**src/rtl/regfile_scoreboard_if.sv**
```systemverilog
// rtl/regfile_scoreboard_if.sv - WB write, ID read and load-issue bundle for the register file
interface regfile_scoreboard_if;
   logic [4:0]  rf_waddr_WB_i;
   logic [31:0] rf_wdata_WB_i;
   logic        rf_we_WB_i;
   logic [4:0]  rf_raddr_a_i;
   logic [4:0]  rf_raddr_b_i;
   logic        rf_re_a_i;
   logic        rf_re_b_i;
   logic [31:0] rf_rdata_a_o;
   logic [31:0] rf_rdata_b_o;
   logic        ld_issue_i;
   logic [4:0]  ld_rd_i;
   logic        stall_o;
   logic [31:0] busy_o;

   modport master (
      output rf_waddr_WB_i, rf_wdata_WB_i, rf_we_WB_i,
      output rf_raddr_a_i, rf_raddr_b_i, rf_re_a_i, rf_re_b_i,
      output ld_issue_i, ld_rd_i,
      input  rf_rdata_a_o, rf_rdata_b_o, stall_o, busy_o
   );

   modport slave (
      input  rf_waddr_WB_i, rf_wdata_WB_i, rf_we_WB_i,
      input  rf_raddr_a_i, rf_raddr_b_i, rf_re_a_i, rf_re_b_i,
      input  ld_issue_i, ld_rd_i,
      output rf_rdata_a_o, rf_rdata_b_o, stall_o, busy_o
   );
endinterface

```
**src/rtl/regfile_scoreboard.sv**
```systemverilog
// rtl/regfile_scoreboard.sv - 31x32 register file with WB bypass and load-use scoreboard
module regfile_scoreboard #(
   parameter bit BYPASS_EN  = 1'b1,
   parameter bit RESET_ZERO = 1'b1
) (
   input logic                  clk_i,
   input logic                  rst_ni,
   regfile_scoreboard_if.slave  rf
);

   logic [31:0] regs [1:31];
   logic [31:1] busy_q;
   logic [31:1] busy_d;
   logic [31:0] busy_full;
   logic        wr_en;
   logic        hit_a;
   logic        hit_b;
   logic [31:0] rdata_a;
   logic [31:0] rdata_b;

   assign wr_en = rf.rf_we_WB_i && (rf.rf_waddr_WB_i != 5'd0);
   assign hit_a = BYPASS_EN && rf.rf_we_WB_i && (rf.rf_waddr_WB_i == rf.rf_raddr_a_i);
   assign hit_b = BYPASS_EN && rf.rf_we_WB_i && (rf.rf_waddr_WB_i == rf.rf_raddr_b_i);

   // Storage either clears on reset or rides through it untouched.
   generate
      if (RESET_ZERO) begin : g_rst_zero
         always_ff @(posedge clk_i or negedge rst_ni) begin
            if (!rst_ni) begin
               for (int i = 1; i < 32; i++) begin
                  regs[i] <= '0;
               end
            end else if (wr_en) begin
               regs[rf.rf_waddr_WB_i] <= rf.rf_wdata_WB_i;
            end
         end
      end else begin : g_rst_keep
         always_ff @(posedge clk_i) begin
            if (rst_ni && wr_en) begin
               regs[rf.rf_waddr_WB_i] <= rf.rf_wdata_WB_i;
            end
         end
      end
   endgenerate

   always_comb begin
      rdata_a = '0;
      rdata_b = '0;
      if (rf.rf_raddr_a_i != 5'd0) begin
         rdata_a = hit_a ? rf.rf_wdata_WB_i : regs[rf.rf_raddr_a_i];
      end
      if (rf.rf_raddr_b_i != 5'd0) begin
         rdata_b = hit_b ? rf.rf_wdata_WB_i : regs[rf.rf_raddr_b_i];
      end
   end

   assign rf.rf_rdata_a_o = rdata_a;
   assign rf.rf_rdata_b_o = rdata_b;

   // Set is applied after clear so a same-register collision leaves the bit busy.
   always_comb begin
      busy_d = busy_q;
      if (wr_en) begin
         busy_d[rf.rf_waddr_WB_i] = 1'b0;
      end
      if (rf.ld_issue_i && (rf.ld_rd_i != 5'd0)) begin
         busy_d[rf.ld_rd_i] = 1'b1;
      end
   end

   always_ff @(posedge clk_i or negedge rst_ni) begin
      if (!rst_ni) begin
         busy_q <= '0;
      end else begin
         busy_q <= busy_d;
      end
   end

   assign busy_full = {busy_q, 1'b0};
   assign rf.busy_o = busy_full;
   assign rf.stall_o = (rf.rf_re_a_i && busy_full[rf.rf_raddr_a_i] && !hit_a) ||
                       (rf.rf_re_b_i && busy_full[rf.rf_raddr_b_i] && !hit_b);

endmodule

```
**src/flat_wrapper.sv**
```systemverilog
// flat-port wrapper written by rule: the top's interface ports become plain ports
module regfile_scoreboard_flat 
#(
   parameter bit BYPASS_EN  = 1'b1,
   parameter bit RESET_ZERO = 1'b1
)
  (clk_i, rst_ni, rf_rf_waddr_WB_i, rf_rf_wdata_WB_i, rf_rf_we_WB_i, rf_rf_raddr_a_i, rf_rf_raddr_b_i, rf_rf_re_a_i, rf_rf_re_b_i, rf_ld_issue_i, rf_ld_rd_i, rf_rf_rdata_a_o, rf_rf_rdata_b_o, rf_stall_o, rf_busy_o);
  regfile_scoreboard_if rf_i ();
  input logic clk_i;
  input logic rst_ni;
  input wire logic [$bits(rf_i.rf_waddr_WB_i)-1:0] rf_rf_waddr_WB_i;
  input wire logic [$bits(rf_i.rf_wdata_WB_i)-1:0] rf_rf_wdata_WB_i;
  input wire logic [$bits(rf_i.rf_we_WB_i)-1:0] rf_rf_we_WB_i;
  input wire logic [$bits(rf_i.rf_raddr_a_i)-1:0] rf_rf_raddr_a_i;
  input wire logic [$bits(rf_i.rf_raddr_b_i)-1:0] rf_rf_raddr_b_i;
  input wire logic [$bits(rf_i.rf_re_a_i)-1:0] rf_rf_re_a_i;
  input wire logic [$bits(rf_i.rf_re_b_i)-1:0] rf_rf_re_b_i;
  input wire logic [$bits(rf_i.ld_issue_i)-1:0] rf_ld_issue_i;
  input wire logic [$bits(rf_i.ld_rd_i)-1:0] rf_ld_rd_i;
  output wire logic [$bits(rf_i.rf_rdata_a_o)-1:0] rf_rf_rdata_a_o;
  output wire logic [$bits(rf_i.rf_rdata_b_o)-1:0] rf_rf_rdata_b_o;
  output wire logic [$bits(rf_i.stall_o)-1:0] rf_stall_o;
  output wire logic [$bits(rf_i.busy_o)-1:0] rf_busy_o;
  assign rf_i.rf_waddr_WB_i = rf_rf_waddr_WB_i;
  assign rf_i.rf_wdata_WB_i = rf_rf_wdata_WB_i;
  assign rf_i.rf_we_WB_i = rf_rf_we_WB_i;
  assign rf_i.rf_raddr_a_i = rf_rf_raddr_a_i;
  assign rf_i.rf_raddr_b_i = rf_rf_raddr_b_i;
  assign rf_i.rf_re_a_i = rf_rf_re_a_i;
  assign rf_i.rf_re_b_i = rf_rf_re_b_i;
  assign rf_i.ld_issue_i = rf_ld_issue_i;
  assign rf_i.ld_rd_i = rf_ld_rd_i;
  assign rf_rf_rdata_a_o = rf_i.rf_rdata_a_o;
  assign rf_rf_rdata_b_o = rf_i.rf_rdata_b_o;
  assign rf_stall_o = rf_i.stall_o;
  assign rf_busy_o = rf_i.busy_o;
  regfile_scoreboard #(.BYPASS_EN(BYPASS_EN), .RESET_ZERO(RESET_ZERO)) u_core (.clk_i(clk_i), .rst_ni(rst_ni), .rf(rf_i));
endmodule
```
**config.mk**
```make
export PLATFORM = ihp-sg13g2
export DESIGN_NAME = regfile_scoreboard_flat
export DESIGN_NICKNAME = d
export VERILOG_FILES = /design/src/rtl/regfile_scoreboard_if.sv /design/src/rtl/regfile_scoreboard.sv /design/src/flat_wrapper.sv
export SDC_FILE = /design/constraint.sdc
export NUM_CORES = 2
export LEC_CHECK = 0
export ABC_AREA = 1
export BUFFER_PORTS_ARGS = -buffer_cell sg13g2_buf_2
export CAP_MARGIN = 20
export CORE_UTILIZATION = 40
export DETAILED_ROUTE_END_ITERATION = 16
export PLACE_DENSITY = 0.56
export REMOVE_ABC_BUFFERS = 1
export SLEW_MARGIN = 20
export SYNTH_ARGS = -nofsm -noshare
export SYNTH_HDL_FRONTEND = slang
export SYNTH_SLANG_ARGS = --single-unit
```
**constraint.sdc**
```tcl
create_clock -name clk_i -period 1.2 [get_ports clk_i]
set_input_delay 0.12 -clock clk_i [delete_from_list [all_inputs] [get_ports clk_i]]
set_output_delay 0.12 -clock clk_i [all_outputs]
set_load 0.01 [all_outputs]
```
# [After elaboration in Yosys (flattened, before gate mapping)]
# Index checks and enable logic that the tools add are counted.
[totals] reg_bits=1023 in_bits=58 output_inout_bits=97 elab_cells=91
[op_classes] n_lt_le_gt_ge=10 n_eq_ne=2 muxes=23 bitwise=6 n_reduce_logical=18
[op_table] cell="$bwmux W992" count=1
[op_table] cell="$bmux W32 S5" count=2
[op_table] cell="$mux W32" count=9
[op_table] cell="$demux W32 S5" count=1
[op_table] cell="$mux W31" count=2
[op_table] cell="$and A31 B31 Y31" count=1
[op_table] cell="$not A31 Y31" count=1
[op_table] cell="$or A31 B31 Y31" count=1
[op_table] cell="$lt A5 B6 Y1 const B" count=4
[op_table] cell="$reduce_bool A5 Y1" count=4
[op_table] cell="$ge A6 B6 Y1 const B" count=3
[op_table] cell="$not A5 Y6" count=3
[op_table] cell="$logic_and A1 B1 Y1" count=11
[op_table] cell="$bmux W1 S5" count=2
[op_table] cell="$demux W1 S5" count=2
[op_table] cell="$eq A5 B5 Y1" count=2
[op_table] cell="$ge A5 B1 Y1 const B" count=2
[op_table] cell="$lt A6 B1 Y1 const B" count=1
[op_table] cell="$mux W1" count=4
[op_table] cell="$logic_not A1 Y1" count=2
[op_table] cell="$logic_or A1 B1 Y1" count=1

# [Logic depth before layout (Yosys ltp)]
[logic_depth] ltp_word=9 mapped_depth=14 ltp_nobuf=11

# [Worst setup path after synthesis]
# Ideal clock, no wire load.
[synth_path] path_type="input to output" start="input port rf_rf_raddr_b_i[0]" end="output port rf_rf_rdata_b_o[13]" t_arrival_ps=973 slack_ps=107 stages=12 path_buffers=5 path_cell_list="buf_8 > inv_4 > buf_16 > a21oi_1 > o21ai_1 > nor3_2 > buf_8 > inv_4 > buf_16 > buf_8 > o21ai_1 > nor2_2"
[synth_via] elab_chain_len=6 elab_cells_between_ends=9 cone_classes="1 x eq/ne; 5 x mux; 1 x bitwise; 2 x reduce/logical"
[synth_lines] item="start: declaration" line="flat_wrapper.sv:15" source="input wire logic [$bits(rf_i.rf_raddr_b_i)-1:0] rf_rf_raddr_b_i;"
[synth_lines] item="$not A5 Y6 (not written as such)" line="regfile_scoreboard.sv:53" source="rdata_b = hit_b ? rf.rf_wdata_WB_i : regs[rf.rf_raddr_b_i];"
[synth_lines] item="$bmux W32 S5" line="regfile_scoreboard.sv:53"
[synth_lines] item="$mux W32 (not written as such) (2 in series)" line="regfile_scoreboard.sv:53"
[synth_lines] item="$mux W32" line="regfile_scoreboard.sv:53"
[synth_lines] item="$mux W32 *" line="regfile_scoreboard.sv:52" source="if (rf.rf_raddr_b_i != 5'd0) begin"
[synth_lines] item="end: declaration" line="flat_wrapper.sv:21" source="output wire logic [$bits(rf_i.rf_rdata_b_o)-1:0] rf_rf_rdata_b_o;"
# Mark *: on every way between the ends. The rest lies on a longest branch, timed or not. The select of a mux whose other input is x is not followed.

# [Worst setup path after layout]
[layout_path] start="register u_core.regs[364] in the netlist's numbering" end="output port rf_rf_rdata_a_o[12]"
[layout_via] elab_chain_len=5
[layout_lines] item="start: declaration" line="regfile_scoreboard.sv:11" source="logic [31:0] regs [1:31];"
[layout_lines] item="start signal: indexed assignment" line="regfile_scoreboard.sv:34" source="regs[rf.rf_waddr_WB_i] <= rf.rf_wdata_WB_i;"
[layout_lines] item="$bmux W32 S5" line="regfile_scoreboard.sv:50" source="rdata_a = hit_a ? rf.rf_wdata_WB_i : regs[rf.rf_raddr_a_i];"
[layout_lines] item="$mux W32 (not written as such) (2 in series)" line="regfile_scoreboard.sv:50"
[layout_lines] item="$mux W32" line="regfile_scoreboard.sv:50"
[layout_lines] item="$mux W32" line="regfile_scoreboard.sv:49" source="if (rf.rf_raddr_a_i != 5'd0) begin"
[layout_lines] item="end: declaration" line="flat_wrapper.sv:20" source="output wire logic [$bits(rf_i.rf_rdata_a_o)-1:0] rf_rf_rdata_a_o;"
# Every way passes these cells. The select of a mux whose other input is x is not followed.

==> results.yml <==
run_status:
  status: "complete, but fails checks"
  violations: "max-fanout violations, negative setup slack"
finish:
  n_antenna_cell: 0
  post-route-util: 0.5127
  drive_gt1_frac: 0.2674
  ff_latch_area_um2: 50530
  nets: 9331
  fillerInstances: 15750
  synthToLayoutAreaGrowth_pct: 27.51
  multi_input_area_um2: 49340
  final_common_cell: "o21ai_1"
  final_cell_mix: "o21ai_1 (1630), nand2_1 (1497), buf_1 (812)"
clock_tree:
  cts-htree-levels: 5
  clock_sinks: 1023
  cts_root_buf: "buf_16"
  cts_buffers: 177
  clk_pin_slew_ns: 0.03
  clk_latency_ns: 0.43
  ctsLongestPathBuffers: 4
  cts_tree: "built"
floorplanning:
  die_h_um: 562.6
  start_util: 0.4021
  nWellTaps: 0
  die_w_um: 562.6
  placeableCoreArea_um2: 276900
  die_area_um2: 316500
  ios: 155
  row_count: 139
setup_path:
  crit_buf_inv: 3
  crit_path_cell_trace: "inv_1, nor3_2, nor2_2, nand2_1, nand2_1, nand2_1, nor2_2, nand2_2, nand3_1, buf_4, a21oi_2, buf_2"
  cpMostUsedCell: "nand2_1"
  cp_data_required_time_ns: 1.08
  start_kind: "flop"
  crit_path_end_kind: "output port"
  slowest_stage: "dfrbpq_1"
  worst-endpoint-arrival_ns: 1.49
  crit_fanout: 3
  max_stage_delay_ns: 0.20
  crit_family: "simple AND/OR/NAND/NOR gates"
  worst-setup-path-type: "flop to output port"
placed_design:
  port_buffers: 153
  gp_congestion: 0.5165
  dp_hpwl_um: 278400
logic_synthesis:
  mappedNetlistArea_um2: 111300
  syn_inst: 7706
  synth-seq-area-share: 0.4501
  synthMuxAreaShare: 0
  synthSimpleGateAreaFrac: 0.1931
  ys_warn_count: 1
  syn_area_per_cell_um2: 14.45
  synth_seq_cells: 1023
  synth_xor_area_frac: 0.0006518
  synth_comb_area_leader: "compound AO/OA/AOI/OAI gates"
  synth-compound-area-share: 0.2262
  ys_types: 34
pwr:
  peakVddDrop_uv: 24530
  p_leak_nw: 9591
  cellPowerDensity_nw_per_um2: 752.1
  p_total_mw: 106.8
drt:
  antenna_left: 0
  drtIter0Drc: 4806
  avgRoutedWirePerCell_um: 39.20
  viasPerCell: 6.881
  vias: 63800
  route.detailed.drc: 0
  drt-pass1-iter-count: 7
  postRouteWirelength_um: 363400
grt:
  grt.total_usage: 0.1420
  grt_pass1_wl_um: 508500
  grt.overflow.total: 0
  grt_max_degree: 17
  antenna_found_initial: 1
  grt_pass1_vias: 60510
timing:
  whs_ns: 0.1342
  tightestPinTransition_ns: 0.3578
  drv_slew: 0
  slew_headroom: 0.8573
  setup_viol: 65
  period_minus_slack_ns: 1.606
  period_share: 1.339
  drv_fanout: 1
  final.setup_skew_ns: 0
  grt_setup_unrepaired: "true"
  hold_viol: 0
  finalWorstSetupSlack_ns: -0.4065
  maxClockFrequency_mhz: 622.5
flow_run:
  maxCapViolCount: 0
worst_hold_path:
  hp-class: "input pin to flop"
[cell families after synthesis]
logic type | after synthesis
xor gates and xnor gates | 5
AOI/OAI and AO/OA | 2732
buffers and inverters | 1232
DFF | 1023
other | 1
and+or+nand+nor | 2713
[sequential cells by signal (all words and copies together), names as in the netlist]
register,cells
u_core.regs,992
u_core.busy_q,31
[layer usage]
layer,routed length [µm],share of wire,track usage
Metal3,174300,0.48,0.2493
Metal5,773,0.0021,0.00005304
Metal4,24210,0.067,0.008688
Metal2,164100,0.45,0.3155
[final cells by class]
cell class                      count  area share
Sequential cell                  1023      0.3559
Multi-Input combinational cell   5450      0.3475
Timing Repair Buffer             2154      0.2178
Clock buffer                      177     0.05655
Inverter                          466     0.02213
Tie cell                            1  0.00005112
Clock inverter                      1  0.00003834
[final timing paths]
kind / cells after the start / to / start / slack, ns
min: 4 / u_core.regs[83] / rf_rf_wdata_WB_i[19] / 0.13
min reg2reg: 2 / u_core.regs[903] / u_core.regs[903] / 0.29
max: 12 / rf_rf_rdata_a_o[12] / u_core.regs[364] / -0.41
max reg2reg: 4 / u_core.regs[36] / u_core.regs[36] / 0.60
min in group asynchronous: 2 / u_core.regs[733] / rst_ni / 0.25
max in group asynchronous: 6 / u_core.regs[974] / rst_ni / 0.30
[what timing repair did]
item | 4_1_cts | 5_1_grt
gates resized for setup | 713 | 604
pin swaps | 300 | 360
hold buffers | 37 | 0
hold endpoints to repair | 104 | 0
setup buffers | 112 | 81
endpoints found under the setup margin | 65 | 65
[worst register-to-register path, delay by kind of cell, from the launching register on]
kind | cells | stage delay (ns)
AO/OA/AOI/OAI | 1 | 0.04
AND/OR/NAND/NOR | 1 | 0.08
buffers and inverters | 2 | 0.16
flip-flops | 1 | 0.19
[cells in the mapped netlist]
| library cell | number | area, µm² |
|---|---|---|
| tielo | 1 | 7.258 |
| nor4_1 | 2 | 21.77 |
| nand3b_1 | 7 | 88.91 |
| nor3_2 | 10 | 163.3 |
| inv_8 | 1 | 18.14 |
| xnor2_1 | 4 | 58.06 |
| a221oi_1 | 12 | 174.2 |
| buf_4 | 298 | 4326 |
| buf_16 | 11 | 499.0 |
| xor2_1 | 1 | 14.52 |
| buf_1 | 141 | 1023 |
| and2_1 | 7 | 63.50 |
| dfrbpq_1 | 1023 | 50120 |
| inv_1 | 444 | 2417 |
| inv_2 | 9 | 65.32 |
| nor2_1 | 196 | 1422 |
| o21ai_1 | 1630 | 14790 |
| nor4_2 | 3 | 65.32 |
| buf_8 | 214 | 5048 |
| nand4_1 | 4 | 43.55 |
| a21o_1 | 24 | 304.8 |
| nand2b_1 | 230 | 2087 |
| nand2_1 | 1630 | 11830 |
| or2_1 | 7 | 63.50 |
| a21oi_2 | 3 | 43.55 |
| nand3_1 | 468 | 4246 |
| nor3_1 | 67 | 607.8 |
| nor2_2 | 11 | 119.8 |
| a21oi_1 | 929 | 8428 |
| buf_2 | 102 | 925.3 |
| nand2_2 | 22 | 239.5 |
| nor2b_1 | 49 | 444.5 |
| a22oi_1 | 134 | 1454 |
| inv_4 | 12 | 130.6 |
[per-stage QoR]
stage / setup WS, ns / instances / cell area [µm²] / TNS [ns]
floorplan: -2.383 / 6940 / 99530 / -531.27
global placement: -0.9378 / 8886 / 125300 / -184.34
global route: -0.5756 / 9272 / 142000 / -30.50
detailed placement: -0.9141 / 8894 / 125400 / -214.24
finish: -0.4065 / 9272 / 142000 / -19.55
CTS: -0.5021 / 9206 / 138400 / -25.08
[report_power, final]
group	total [mW]	switching, mW	internal (mW)
Combinational	15.5	8.65	6.88
Clock	33.0	11.5	21.5
Sequential	58.3	3.45	54.8
Note: power is estimated with default switching activity, not from simulation.
